## src/rtl/memory_port_arbiter.sv

```systemverilog
// rtl/memory_port_arbiter.sv - round-robin arbiter sharing one block memory between I-cache and D-cache
module memory_port_arbiter #(
    parameter int ADDR_W = 28,
    parameter int DATA_W = 128
) (
    input  logic              CLK,
    input  logic              RESET,
    input  logic              i_read,
    input  logic [ADDR_W-1:0] i_address,
    output logic [DATA_W-1:0] i_readdata,
    output logic              i_busywait,
    input  logic              d_read,
    input  logic              d_write,
    input  logic [ADDR_W-1:0] d_address,
    input  logic [DATA_W-1:0] d_writedata,
    output logic [DATA_W-1:0] d_readdata,
    output logic              d_busywait,
    output logic              mem_read,
    output logic              mem_write,
    output logic [ADDR_W-1:0] mem_address,
    output logic [DATA_W-1:0] mem_writedata,
    input  logic [DATA_W-1:0] mem_readdata,
    input  logic              mem_busywait
);

    typedef enum logic [2:0] {
        IDLE  = 3'd0,
        MEM_I = 3'd1,
        MEM_D = 3'd2,
        ACK_I = 3'd3,
        ACK_D = 3'd4
    } state_t;

    // last_q: 0 = instruction port granted last, 1 = data port granted last
    state_t              state_q, state_d;
    logic                last_q, last_d;
    logic [ADDR_W-1:0]   addr_q, addr_d;
    logic                wr_q, wr_d;
    logic [DATA_W-1:0]   wdata_q, wdata_d;
    logic [DATA_W-1:0]   i_rdata_q, i_rdata_d;
    logic [DATA_W-1:0]   d_rdata_q, d_rdata_d;

    logic i_req, d_req;
    logic grant_i, grant_d;
    logic in_mem, done;

    assign i_req  = i_read;
    assign d_req  = d_read | d_write;
    assign in_mem = (state_q == MEM_I) || (state_q == MEM_D);
    assign done   = in_mem && !mem_busywait;

    // Grant decision in IDLE: a lone request wins, a tie goes to the port not served last
    always_comb begin
        grant_d = (state_q == IDLE) && d_req && (!i_req || !last_q);
        grant_i = (state_q == IDLE) && i_req && !grant_d;
    end

    // State register, latched request and returned data, all cleared by async reset
    always_ff @(posedge CLK or posedge RESET) begin
        if (RESET) begin
            state_q   <= IDLE;
            last_q    <= 1'b0;
            addr_q    <= '0;
            wr_q      <= 1'b0;
            wdata_q   <= '0;
            i_rdata_q <= '0;
            d_rdata_q <= '0;
        end else begin
            state_q   <= state_d;
            last_q    <= last_d;
            addr_q    <= addr_d;
            wr_q      <= wr_d;
            wdata_q   <= wdata_d;
            i_rdata_q <= i_rdata_d;
            d_rdata_q <= d_rdata_d;
        end
    end

    // Next-state logic: IDLE -> MEM_x on grant, MEM_x -> ACK_x on completion, ACK_x -> IDLE
    always_comb begin
        state_d = state_q;
        case (state_q)
            IDLE: begin
                if (grant_d)      state_d = MEM_D;
                else if (grant_i) state_d = MEM_I;
            end
            MEM_I:   if (done) state_d = ACK_I;
            MEM_D:   if (done) state_d = ACK_D;
            ACK_I:   state_d = IDLE;
            ACK_D:   state_d = IDLE;
            default: state_d = IDLE;
        endcase
    end

    // Request latching on grant and read-data capture on a read completion edge
    always_comb begin
        last_d    = last_q;
        addr_d    = addr_q;
        wr_d      = wr_q;
        wdata_d   = wdata_q;
        i_rdata_d = i_rdata_q;
        d_rdata_d = d_rdata_q;
        if (grant_d) begin
            // a simultaneous read and write-back is performed as the write
            last_d  = 1'b1;
            addr_d  = d_address;
            wr_d    = d_write;
            wdata_d = d_writedata;
        end else if (grant_i) begin
            last_d  = 1'b0;
            addr_d  = i_address;
            wr_d    = 1'b0;
        end
        if (done && !wr_q) begin
            if (state_q == MEM_I) i_rdata_d = mem_readdata;
            else                  d_rdata_d = mem_readdata;
        end
    end

    // Outputs: strobes only in MEM_x from latched direction, stalls drop only in the owner's ACK
    always_comb begin
        mem_read   = in_mem && !wr_q;
        mem_write  = in_mem && wr_q;
        i_busywait = i_req && (state_q != ACK_I);
        d_busywait = d_req && (state_q != ACK_D);
    end

    assign mem_address   = addr_q;
    assign mem_writedata = wdata_q;
    assign i_readdata    = i_rdata_q;
    assign d_readdata    = d_rdata_q;

endmodule
```

## config.mk

```make
export PLATFORM = asap7
export DESIGN_NAME = memory_port_arbiter
export DESIGN_NICKNAME = d
export VERILOG_FILES = /design/src/rtl/memory_port_arbiter.sv
export SDC_FILE = /design/constraint.sdc
export NUM_CORES = 1
export LEC_CHECK = 0
export BUFFER_PORTS_ARGS = -buffer_cell BUFx2_ASAP7_75t_R
export CORE_ASPECT_RATIO = 0.8
export CORE_MARGIN = 2
export CORE_UTILIZATION = 30
export CORNER = WC
export DETAILED_ROUTE_END_ITERATION = 8
export GPL_TIMING_DRIVEN = 0
export PLACE_DENSITY = 0.57
export SKIP_LAST_GASP = 1
export SLEW_MARGIN = 10
export SYNTH_ARGS = -nofsm -noshare
export SYNTH_HDL_FRONTEND = slang
export SYNTH_SLANG_ARGS = --single-unit
```

## constraint.sdc

```tcl
# times in ps, capacitances in fF
create_clock -name CLK -period 2220 [get_ports CLK]
set_input_delay 111 -clock CLK [delete_from_list [all_inputs] [get_ports CLK]]
set_output_delay 111 -clock CLK [all_outputs]
set_load 0.5 [all_outputs]
```

==> results of run 1 <==
## state kept, by name, indices dropped and copies added (netlist names)
signal	flops
d_readdata	128
i_readdata	128
last_q	1
mem_address	28
mem_writedata	128
state_q	3
wr_q	1
## cells by family (layout without fill, tap and decap cells)
kind of cell,count (synthesis),count (layout),share of synthesized area [%]
compound gates,449,449,17.1
xor+xnor,1,1,0.0584
buf+inv,519,1439,11.6
flops,417,417,57.5
other cells,1,417,0.0159
simple gates,429,429,13.8
## final timing paths
| check | start | to | cells past startpoint |
|---|---|---|---|
| setup reg to reg | state_q[0] | mem_writedata[105] | 7 |
| hold reg to reg | last_q | last_q | 1 |
| hold / removal | mem_readdata[22] | d_readdata[22] | 2 |
| setup / recovery | state_q[2] | i_busywait | 5 |
| max in group asynchronous | RESET | mem_address[7] | 7 |
| min in group asynchronous | RESET | mem_writedata[67] | 3 |
## layer usage
metal  track usage (%)  up-vias  share of wire [%]  wire length [um]
M3                16.2     1541                 42              3860
M2                18.7    11600                 35              3220
M6                   0        0                  0                 0
M5                3.64        2                7.7               708
M4                6.06      532                 15              1360
M1                   -     7654                  -                 -
M7                   0        -                  0                 0
## final cells by class
cell class / count / area share (%)
repair buffers: 875 / 17.7
tie cells: 417 / 4.83
plain buffers: 101 / 3.58
multi-input cells: 879 / 22.5
inverters: 418 / 4.86
flip-flops and latches: 417 / 41.9
clock inverters: 8 / 0.189
well taps: 248 / 1.91
clock buffers: 37 / 2.56
## power by group through the flow
stage / Combinational, W / Sequential [W] / Clock, W
5_1_grt: 0.000455 / 0.000363 / 0.000144
4_1_cts: 0.000435 / 0.000358 / 0.000138
3_3_place_gp: 0.000428 / 0.000370 / 0
3_5_place_dp: 0.000431 / 0.000361 / 0
2_1_floorplan: 0.000276 / 0.000361 / 0
6_report: 0.000429 / 0.000358 / 0.000135
## per-stage QoR
step | setup slack, ps | TNS [ps] | total power [W] | std cells
floorplan | 64.9 | 0 | 0.000638 | 2232
global placement | -644 | -245724 | 0.000798 | 3213
detailed placement | 1747 | 0 | 0.000791 | 3226
CTS | 1689 | 0 | 0.000931 | 3388
global route | 1678 | 0 | 0.000961 | 3400
finish | 1703 | 0 | 0.000922 | 3400
## cells in the mapped netlist
cell type,number
INVx2,1
NAND2x1,256
XOR2x2,1
NOR2x1,31
DFFASRHQNx1,417
BUFx3,38
OA21x2,384
OR4x1,2
AND3x1,5
NAND3x2,1
AOI21x1,1
OR3x1,2
OA22x2,28
OAI21x1,1
BUFx4f,2
TIEHIx1,1
NAND2x2,1
BUFx12f,26
AO211x2,1
AND2x2,3
BUFx6f,8
INVx1,417
OR2x2,128
AOI211x1,2
AO21x1,32
BUFx2,27
## repair_timing
action                                 4_1_cts  5_1_grt
endpoints found under the hold margin      245       21
setup endpoints to repair                    0        0
hold buffers                               117       12
==> impl_metrics.csv, run 1 <==
group,metric,value,unit
worst_setup_path,cp_slowest_cell,"DFFASRHQNx1",
worst_setup_path,critPathKind,"flop to output pin",
final_layout,postLayoutCoreUtil,41.9,%
timing,max_freq,1930,MHz
worst_setup_path,cp_cell_sequence,"BUFx6f, INVx1, OR3x1, AND2x2, BUFx2",
timing,slew_viol_final,0,
die,ios,734,
worst_setup_path,worst_setup_path_end_kind,"output pin",
drt,drcViolationCount,0,
clocking,post-cts-setup-buffers,0,
final_layout,multi_input_area,84.9,um^2
timing,timing.final.crit_share,23.3,%
run_status,status,"finished, final reports clean",
synth,synth_area_per_cell,0.151,um^2
drt,dr.pass1.iters,4,
worst_setup_path,cp-start-kind,"flop",
power_and_ir_drop,p_int,0.000624,W
worst_setup_path,r2r_slack,1778,ps
synth,synth_top_area_share,57.5,%
global_route,grt_usage,8.96,%
timing,hold_violations,0,
drt,drt_wl_total,9150,um
place,port_buffers,733,
timing,layout_min_cycle_time,517,ps
clocking,clk_latency,141,ps
global_route,gr-total-overflow,0,
global_route,grt_pass1_wl,12800,um
power_and_ir_drop,p_sw_share,31.9,%
power_and_ir_drop,power_frac_seq,38.8,%
die,die-area,0.00118,mm^2
final_layout,ff_latch_area,158,um^2
drt,via_per_inst,6.28,
worst_setup_path,cp.required,2109,ps
worst_setup_path,cpPeakStageDelay,88,ps
worst_setup_path,crit_family,"buffers and inverters",
timing,worst_pin_slew,111,ps
synth,ys_ff_latch,417,
global_route,grt_max_degree,36,
clocking,cts_buffers,25,
place,placed_area,358,um^2
die,die_x,37.8,um
clocking,tritoncts,"built",
synth,syn-instance-count,1816,
clocking,cts_resized,0,
timing,fin_skew,17.3,ps
clocking,clkSinkCount,417,
final_layout,drive_gt1_share,49.8,%
worst_hold_path,hold_class,"input port to flop",
synth,syn-cell-area,275,um^2
drt,routedWlPerCell,2.69,um
worst_setup_path,arrival,406,ps
power_and_ir_drop,p_comb_share,46.5,%
global_route,first_global_vias,19300,
final_layout,layout_commonest_cell,"BUFx2",
die,die_y,31.1,um
power_and_ir_drop,ir_worst_vdd,0.842,mV
clocking,cts.clk_slew.worst_paths,23,ps
power_and_ir_drop,pwr-share-clk,14.7,%
run,drv_cap,0,
final_layout,antennaDiodeCount,0,
die,initial_core_util,30.5,%
clocking,cts_root_buffer,"BUFx8",
power_and_ir_drop,power.leakage,3720,nW
clocking,h-tree-depth,1,
synth,synth_top_cell_by_area,"DFFASRHQNx1",
final_layout,nets,3452,
synth,netlist-cell-type-count,26,
place,post-dp-hpwl,7360,um
drt,vias,21300,
power_and_ir_drop,cellPowerDensity,2440,mW/mm^2
place,gp_congestion,0.595,
worst_setup_path,path_buf_inv,3,
synth,synth.area.top_cells,"DFFASRHQNx1 58%, OA21x2 14%, NAND2x1 8.1%",
synth,ys_seq_area_share,57.5,%
drt,drtIter0Drc,329,
final_layout,n_fill_cell,4754,
drt,ant_nets,0,
synth,yosys_warnings,1,
final_layout,area_delta_synth_final,37.4,%
final_layout,fin_area,378,um^2
timing,relSlewSlack,65.3,%
timing,finalHoldWorstSlack,8.33,ps
die,placementRows,99,
timing,setup_violations,0,
clocking,clock_path_buffers,3,
die,core,902,um^2
power_and_ir_drop,switchingPower,0.000294,W
timing,rsz0062_at_grt,"no",
worst_setup_path,cp_max_fo,8,
final_layout,final_cell_mix,"890 x BUFx2, 417 x DFFASRHQNx1, 417 x TIEHIx1, 416 x INVx1, 384 x OA21x2",
(Power assumes the default switching activity.)
==> inputs of run 2 (changes only) <==
--- a/config.mk
+++ b/config.mk
@@ -12,7 +12,7 @@
 export CORNER = WC
 export DETAILED_ROUTE_END_ITERATION = 8
 export GPL_TIMING_DRIVEN = 0
-export PLACE_DENSITY = 0.57
+export PLACE_DENSITY = 0.55
 export SKIP_LAST_GASP = 1
 export SLEW_MARGIN = 10
 export SYNTH_ARGS = -nofsm -noshare
==> constraint.sdc (replaced) <==
# times in ps, capacitances in fF
create_clock -name CLK -period 490 [get_ports CLK]
set_input_delay 24.5 -clock CLK [delete_from_list [all_inputs] [get_ports CLK]]
set_output_delay 24.5 -clock CLK [all_outputs]
set_load 0.5 [all_outputs]
==> run 2 against run 1 <==
Power rose to 4.9 times the previous value. Clock power rose to 4.4 times the previous value. Sequential cell count unchanged. Critical path type is now flop to flop. Cell count up 31%. First-iteration DRC count up 14%. Critical path depth up 3. Register-to-register slack worse by 1800 ps.
==> impl_metrics.csv, run 2 (synthesis results as in run 1) <==
group,metric,value,unit
timing,timing.final.crit_share,96.4,%
worst_setup_path,worst_setup_path_end_kind,"flop",
global_route,grt_max_degree,86,
place,post-dp-hpwl,7460,um
power_and_ir_drop,ir_worst_vdd,3.63,mV
worst_setup_path,cp-start-kind,"flop",
worst_setup_path,r2r_slack,18,ps
clocking,cts.clk_slew.worst_paths,25,ps
power_and_ir_drop,p_int,0.00307,W
place,port_buffers,733,
final_layout,fin_area,453,um^2
worst_setup_path,cp_common_cell,"BUFx2",
global_route,gr-total-overflow,0,
worst_hold_path,hold_class,"input port to async pin",
global_route,grt_pass1_wl,14000,um
final_layout,final_cell_mix,"1943 x BUFx2, 417 x DFFASRHQNx1, 417 x TIEHIx1, 416 x INVx1, 384 x OA21x2",
clocking,cts_buffers,25,
run,drv_cap,0,
worst_setup_path,cp_max_fo,10,
worst_setup_path,arrival,582,ps
power_and_ir_drop,p_sw_share,32.2,%
final_layout,layout_commonest_cell,"BUFx2",
clocking,h-tree-depth,1,
drt,wl_m3,4760,um
drt,drcViolationCount,0,
place,placed_area,356,um^2
timing,fin_skew,14.8,ps
power_and_ir_drop,pwr-share-clk,13.3,%
final_layout,antennaDiodeCount,0,
drt,drt_wl_total,10100,um
global_route,grt_usage,9.52,%
timing,slew_viol_final,0,
worst_setup_path,cp_cell_sequence,"BUFx4f, NAND3x2, AO211x2, BUFx3, BUFx2, OR2x2, BUFx2, OA21x2",
power_and_ir_drop,cellPowerDensity,10000,mW/mm^2
final_layout,area_delta_synth_final,64.8,%
drt,wl_m2,3380,um
timing,setup_violations,0,
power_and_ir_drop,p_comb_share,50.9,%
timing,hold_violations,0,
clocking,clkSinkCount,417,
place,gp_congestion,0.583,
die,placementRows,99,
timing,rsz0062_at_grt,"no",
drt,vias,26400,
power_and_ir_drop,power,0.00453,W
drt,ant_nets,0,
drt,dr.pass1.iters,4,
clocking,clk_latency,141,ps
worst_setup_path,rr_worst_depth,8,
worst_setup_path,startpoint,"state_q[0]",
die,initial_core_util,30.5,%
worst_setup_path,cpPeakStageDelay,91,ps
run_status,status,"finished, final reports clean",
drt,dr_wl_m4,1430,um
clocking,clock_path_buffers,3,
die,ios,734,
worst_setup_path,critPathKind,"flop to flop",
drt,via_per_inst,5.93,
clocking,tritoncts,"built",
timing,layout_min_cycle_time,472,ps
timing,worst_pin_slew,236,ps
drt,routedWlPerCell,2.28,um
power_and_ir_drop,power.leakage,4720,nW
clocking,cts_root_buffer,"BUFx8",
die,die_y,31.1,um
die,die_x,37.8,um
die,core,902,um^2
global_route,first_global_vias,22800,
power_and_ir_drop,switchingPower,0.00146,W
die,die-area,0.00118,mm^2
worst_setup_path,regToRegStartpoint,"state_q[0]",
timing,max_freq,2120,MHz
worst_setup_path,cp.required,600,ps
drt,drtIter0Drc,375,
timing,relSlewSlack,26.3,%
power_and_ir_drop,power_frac_seq,35.8,%
final_layout,nets,4498,
final_layout,postLayoutCoreUtil,50.2,%
worst_setup_path,cp_slowest_cell,"DFFASRHQNx1",
worst_setup_path,r2r_end,"mem_writedata[109]",
final_layout,drive_gt1_share,62.3,%
==> run 2: changes by cell type in the layout (fill, tap and decap cells not counted), sizes merged <==
cell / before / now
INV: 426 / 427
CKINVDC: 0 / 2
BUF: 1013 / 2056
==> run 2: per-layer routing <==
metal | GRT usage, % | vias to the layer above | share of wire, %
M5 | 3.23 | 2 | 5.6
M1 | - | 9746 | -
M3 | 18.4 | 2023 | 47
M6 | 0 | 0 | 0
M7 | 0 | - | 0
M4 | 5.34 | 473 | 14
M2 | 20.0 | 14100 | 33
==> run 2: metrics by stage <==
step | cells | setup WS [ps] | hold slack (ps) | setup TNS, ps
4_1_cts | 3918 | 13.1 | -79.8 | 0
6_report | 4446 | 17.5 | 4.01 | 0
3_3_place_gp | 3213 | -140 | 67.0 | -41842
3_5_place_dp | 3218 | 50.4 | 63.1 | 0
2_1_floorplan | 2232 | 76.3 | 35.1 | 0
5_1_grt | 4446 | 6.58 | 0.190 | 0
==> run 2: area by class of cell <==
cell class                 count  area [um^2]
sequential                   417          158
clock buffer                  34         9.00
inverter                     418         18.7
buffer                       101         13.5
tie                          417         18.2
timing repair buffer        1921          142
clock inverter                11         1.20
tap                          248         7.23
fill                        4513          449
multi-input combinational    879         84.9
==> run 2: what timing repair did <==
action                                  in CTS  in global routing
endpoints found under the hold margin      606                159
setup buffers                                0                  0
hold buffers                               655                528
endpoints found under the setup margin       0                  2
==> run 2: how the worst max path moves through the flow <==
stage / depth (start not counted) / to / slack [ps]
floorplan: 1 / d_readdata[0] / 76
global placement: 2 / mem_address[4] / -140
detailed placement: 7 / mem_writedata[109] / 50
CTS: 9 / mem_writedata[57] / 13
global route: 8 / mem_writedata[109] / 7
finish: 8 / mem_writedata[109] / 18
==> run 2: power groups by stage <==
stage / logic, W / clock network, W / registers [W]
floorplan: 0.00125 / 0 / 0.00161
global placement: 0.00193 / 0 / 0.00164
detailed placement: 0.00194 / 0 / 0.00164
CTS: 0.00215 / 0.000610 / 0.00162
global route: 0.00243 / 0.000631 / 0.00164
finish: 0.00231 / 0.000600 / 0.00162
==> run 2: worst max-delay path: cells and delay by family (launching register included) <==
kind	cells	cell delay, ps
buffers and inverters	4	189
flip-flops	1	91
AO/OA/AOI/OAI	2	78
AND/OR/NAND/NOR	2	79
==> inputs of run 3 (changes only) <==
--- a/config.mk
+++ b/config.mk
@@ -10,6 +10,7 @@
 export CORE_MARGIN = 2
 export CORE_UTILIZATION = 30
 export CORNER = WC
+export CTS_BUF_LIST = BUFx16f_ASAP7_75t_R
 export DETAILED_ROUTE_END_ITERATION = 8
 export GPL_TIMING_DRIVEN = 0
 export PLACE_DENSITY = 0.55
==> run 3 against run 2 <==
Global-route usage about the same. Wire length is 3.3% lower. Clock power down 3.8%. Critical path depth increased by 1. Register-to-register slack better by 23 ps. Combinational power fell by 6%. Fmax is 5.1% higher. Sequential share of layout area up 2.0 points. Power down 3.3%. Sequential power is essentially flat. Final area down 5.5%.
==> impl_metrics.csv, run 3 (synthesis results as in run 1) <==
group,metric,value,unit
run_status,status,"finished, final reports clean",
place,gp_congestion,0.583,
worst_setup_path,critPathKind,"flop to flop",
drt,vias,24800,
run,drv_cap,0,
worst_setup_path,cp.required,563,ps
drt,drcViolationCount,0,
final_layout,area_delta_synth_final,55.7,%
final_layout,multi_input_area,84.9,um^2
worst_setup_path,cp_slowest_cell,"DFFASRHQNx1",
clocking,clock_path_buffers,3,
clocking,cts_root_buffer,"BUFx16f",
global_route,grt_usage,9.48,%
global_route,first_global_vias,22700,
timing,worst_pin_slew,228,ps
worst_setup_path,cp_max_fo,10,
worst_setup_path,cp-start-kind,"flop",
drt,dr.pass1.iters,4,
timing,layout_min_cycle_time,450,ps
clocking,cts.clk_slew.worst_paths,22,ps
final_layout,nets,4164,
final_layout,n_fill_cell,4610,
clocking,tritoncts,"built",
timing,hold_violations,0,
power_and_ir_drop,power.leakage,4350,nW
global_route,gr-total-overflow,0,
worst_setup_path,cp_cell_sequence,"BUFx6f, NAND2x2, OR4x1, BUFx6f, BUFx12f, BUFx12f, NAND2x1, OA21x2, BUFx2",
final_layout,antennaDiodeCount,0,
worst_hold_path,hold_class,"input port to flop",
die,initial_core_util,30.5,%
final_layout,ff_latch_area,158,um^2
clocking,clkSinkCount,417,
worst_setup_path,worst_setup_path_end_kind,"flop",
place,dp_cells,3218,
final_layout,layout_commonest_cell,"BUFx2",
drt,ant_nets,0,
drt,routedWlPerCell,2.38,um
die,core,902,um^2
timing,max_freq,2220,MHz
clocking,h-tree-depth,1,
clocking,cts_buffers,25,
timing,slew_viol_final,0,
die,ios,734,
global_route,grt_pass1_wl,13900,um
worst_setup_path,cpPeakStageDelay,87,ps
die,die-area,0.00118,mm^2
power_and_ir_drop,power,0.00438,W
drt,via_per_inst,6.03,
clocking,clk_latency,111,ps
die,die_y,31.1,um
timing,fin_skew,11.6,ps
timing,timing.final.crit_share,91.8,%
timing,setup_violations,0,
final_layout,final_cell_mix,"1608 x BUFx2, 419 x INVx1, 417 x DFFASRHQNx1, 417 x TIEHIx1, 384 x OA21x2",
drt,drt_wl_total,9800,um
die,placementRows,99,
worst_setup_path,arrival,523,ps
die,die_x,37.8,um
power_and_ir_drop,ir_worst_vdd,3.40,mV
global_route,grt_max_degree,86,
power_and_ir_drop,cellPowerDensity,10200,mW/mm^2
final_layout,drive_gt1_share,59.0,%
final_layout,fin_cells,4112,
drt,drtIter0Drc,318,
timing,rsz0062_at_grt,"no",
place,post-dp-hpwl,7460,um
place,port_buffers,733,
timing,relSlewSlack,28.8,%
run 3: changes by cell type in the layout (fill, tap and decap cells not counted), sizes merged:
cell	previous run	this run
BUF	2056	1713
INV	427	436
run 3: per-layer routing:
layer	track usage, %	share of wire (%)	wire, um	vias up
M4	5.12	14	1380	481
M1	-	-	-	9078
M7	0	0	0	-
M2	20.0	34	3340	13300
M6	0	0	0	0
M3	18.4	46	4480	1884
M5	3.17	6.1	597	6
run 3: worst max-delay path: cells and delay by family, from the launching register on:
kind	cells	cell delay [ps]
compound gates	1	34
flops	1	87
buf+inv	5	176
simple gates	3	103
run 3: worst paths after layout:
check	endpoint	startpoint	cells past startpoint	slack (ps)
max in group asynchronous	mem_writedata[18]	RESET	6	259
setup reg to reg	d_readdata[57]	state_q[2]	9	40
min in group asynchronous	i_readdata[32]	RESET	5	14
setup / recovery	d_readdata[57]	state_q[2]	9	40
hold / removal	mem_writedata[102]	d_writedata[102]	4	5
hold reg to reg	last_q	last_q	1	84
run 3: layout make-up:
cell class / instances / area share [%]
multi-input cells: 879 / 19.8
clock buffers: 25 / 1.87
flip-flops and latches: 417 / 36.9
inverters: 418 / 4.36
tie cells: 417 / 4.26
clock inverters: 20 / 0.392
repair buffers: 1587 / 27.5
plain buffers: 101 / 3.16
well taps: 248 / 1.69
run 3: repair_timing:
item,CTS,global route
setup buffers,0,0
hold endpoints to repair,473,84
hold buffers,654,195
run 3: where the power goes:
part	total (W)	leakage (nW)	internal (W)	switching [W]
registers	0.00162	1110	0.00140	0.000221
logic	0.00218	3040	0.00127	0.000908
clock network	0.000577	198	0.000286	0.000290
run 3: stage by stage:
step | setup TNS (ps) | hold WS, ps | cell area, um^2 | utilization (%) | setup WS, ps
final | 0 | 5.47 | 428 | 47.4 | 40.4
after global routing | 0 | -0.222 | 428 | 47.4 | 22.5
after CTS | 0 | -38.5 | 414 | 45.9 | 38.8
after detailed placement | 0 | 63.1 | 356 | 39.5 | 50.4
after global placement | -41842 | 67.0 | 354 | 39.2 | -140
after floorplan | 0 | 35.1 | 293 | - | 76.3
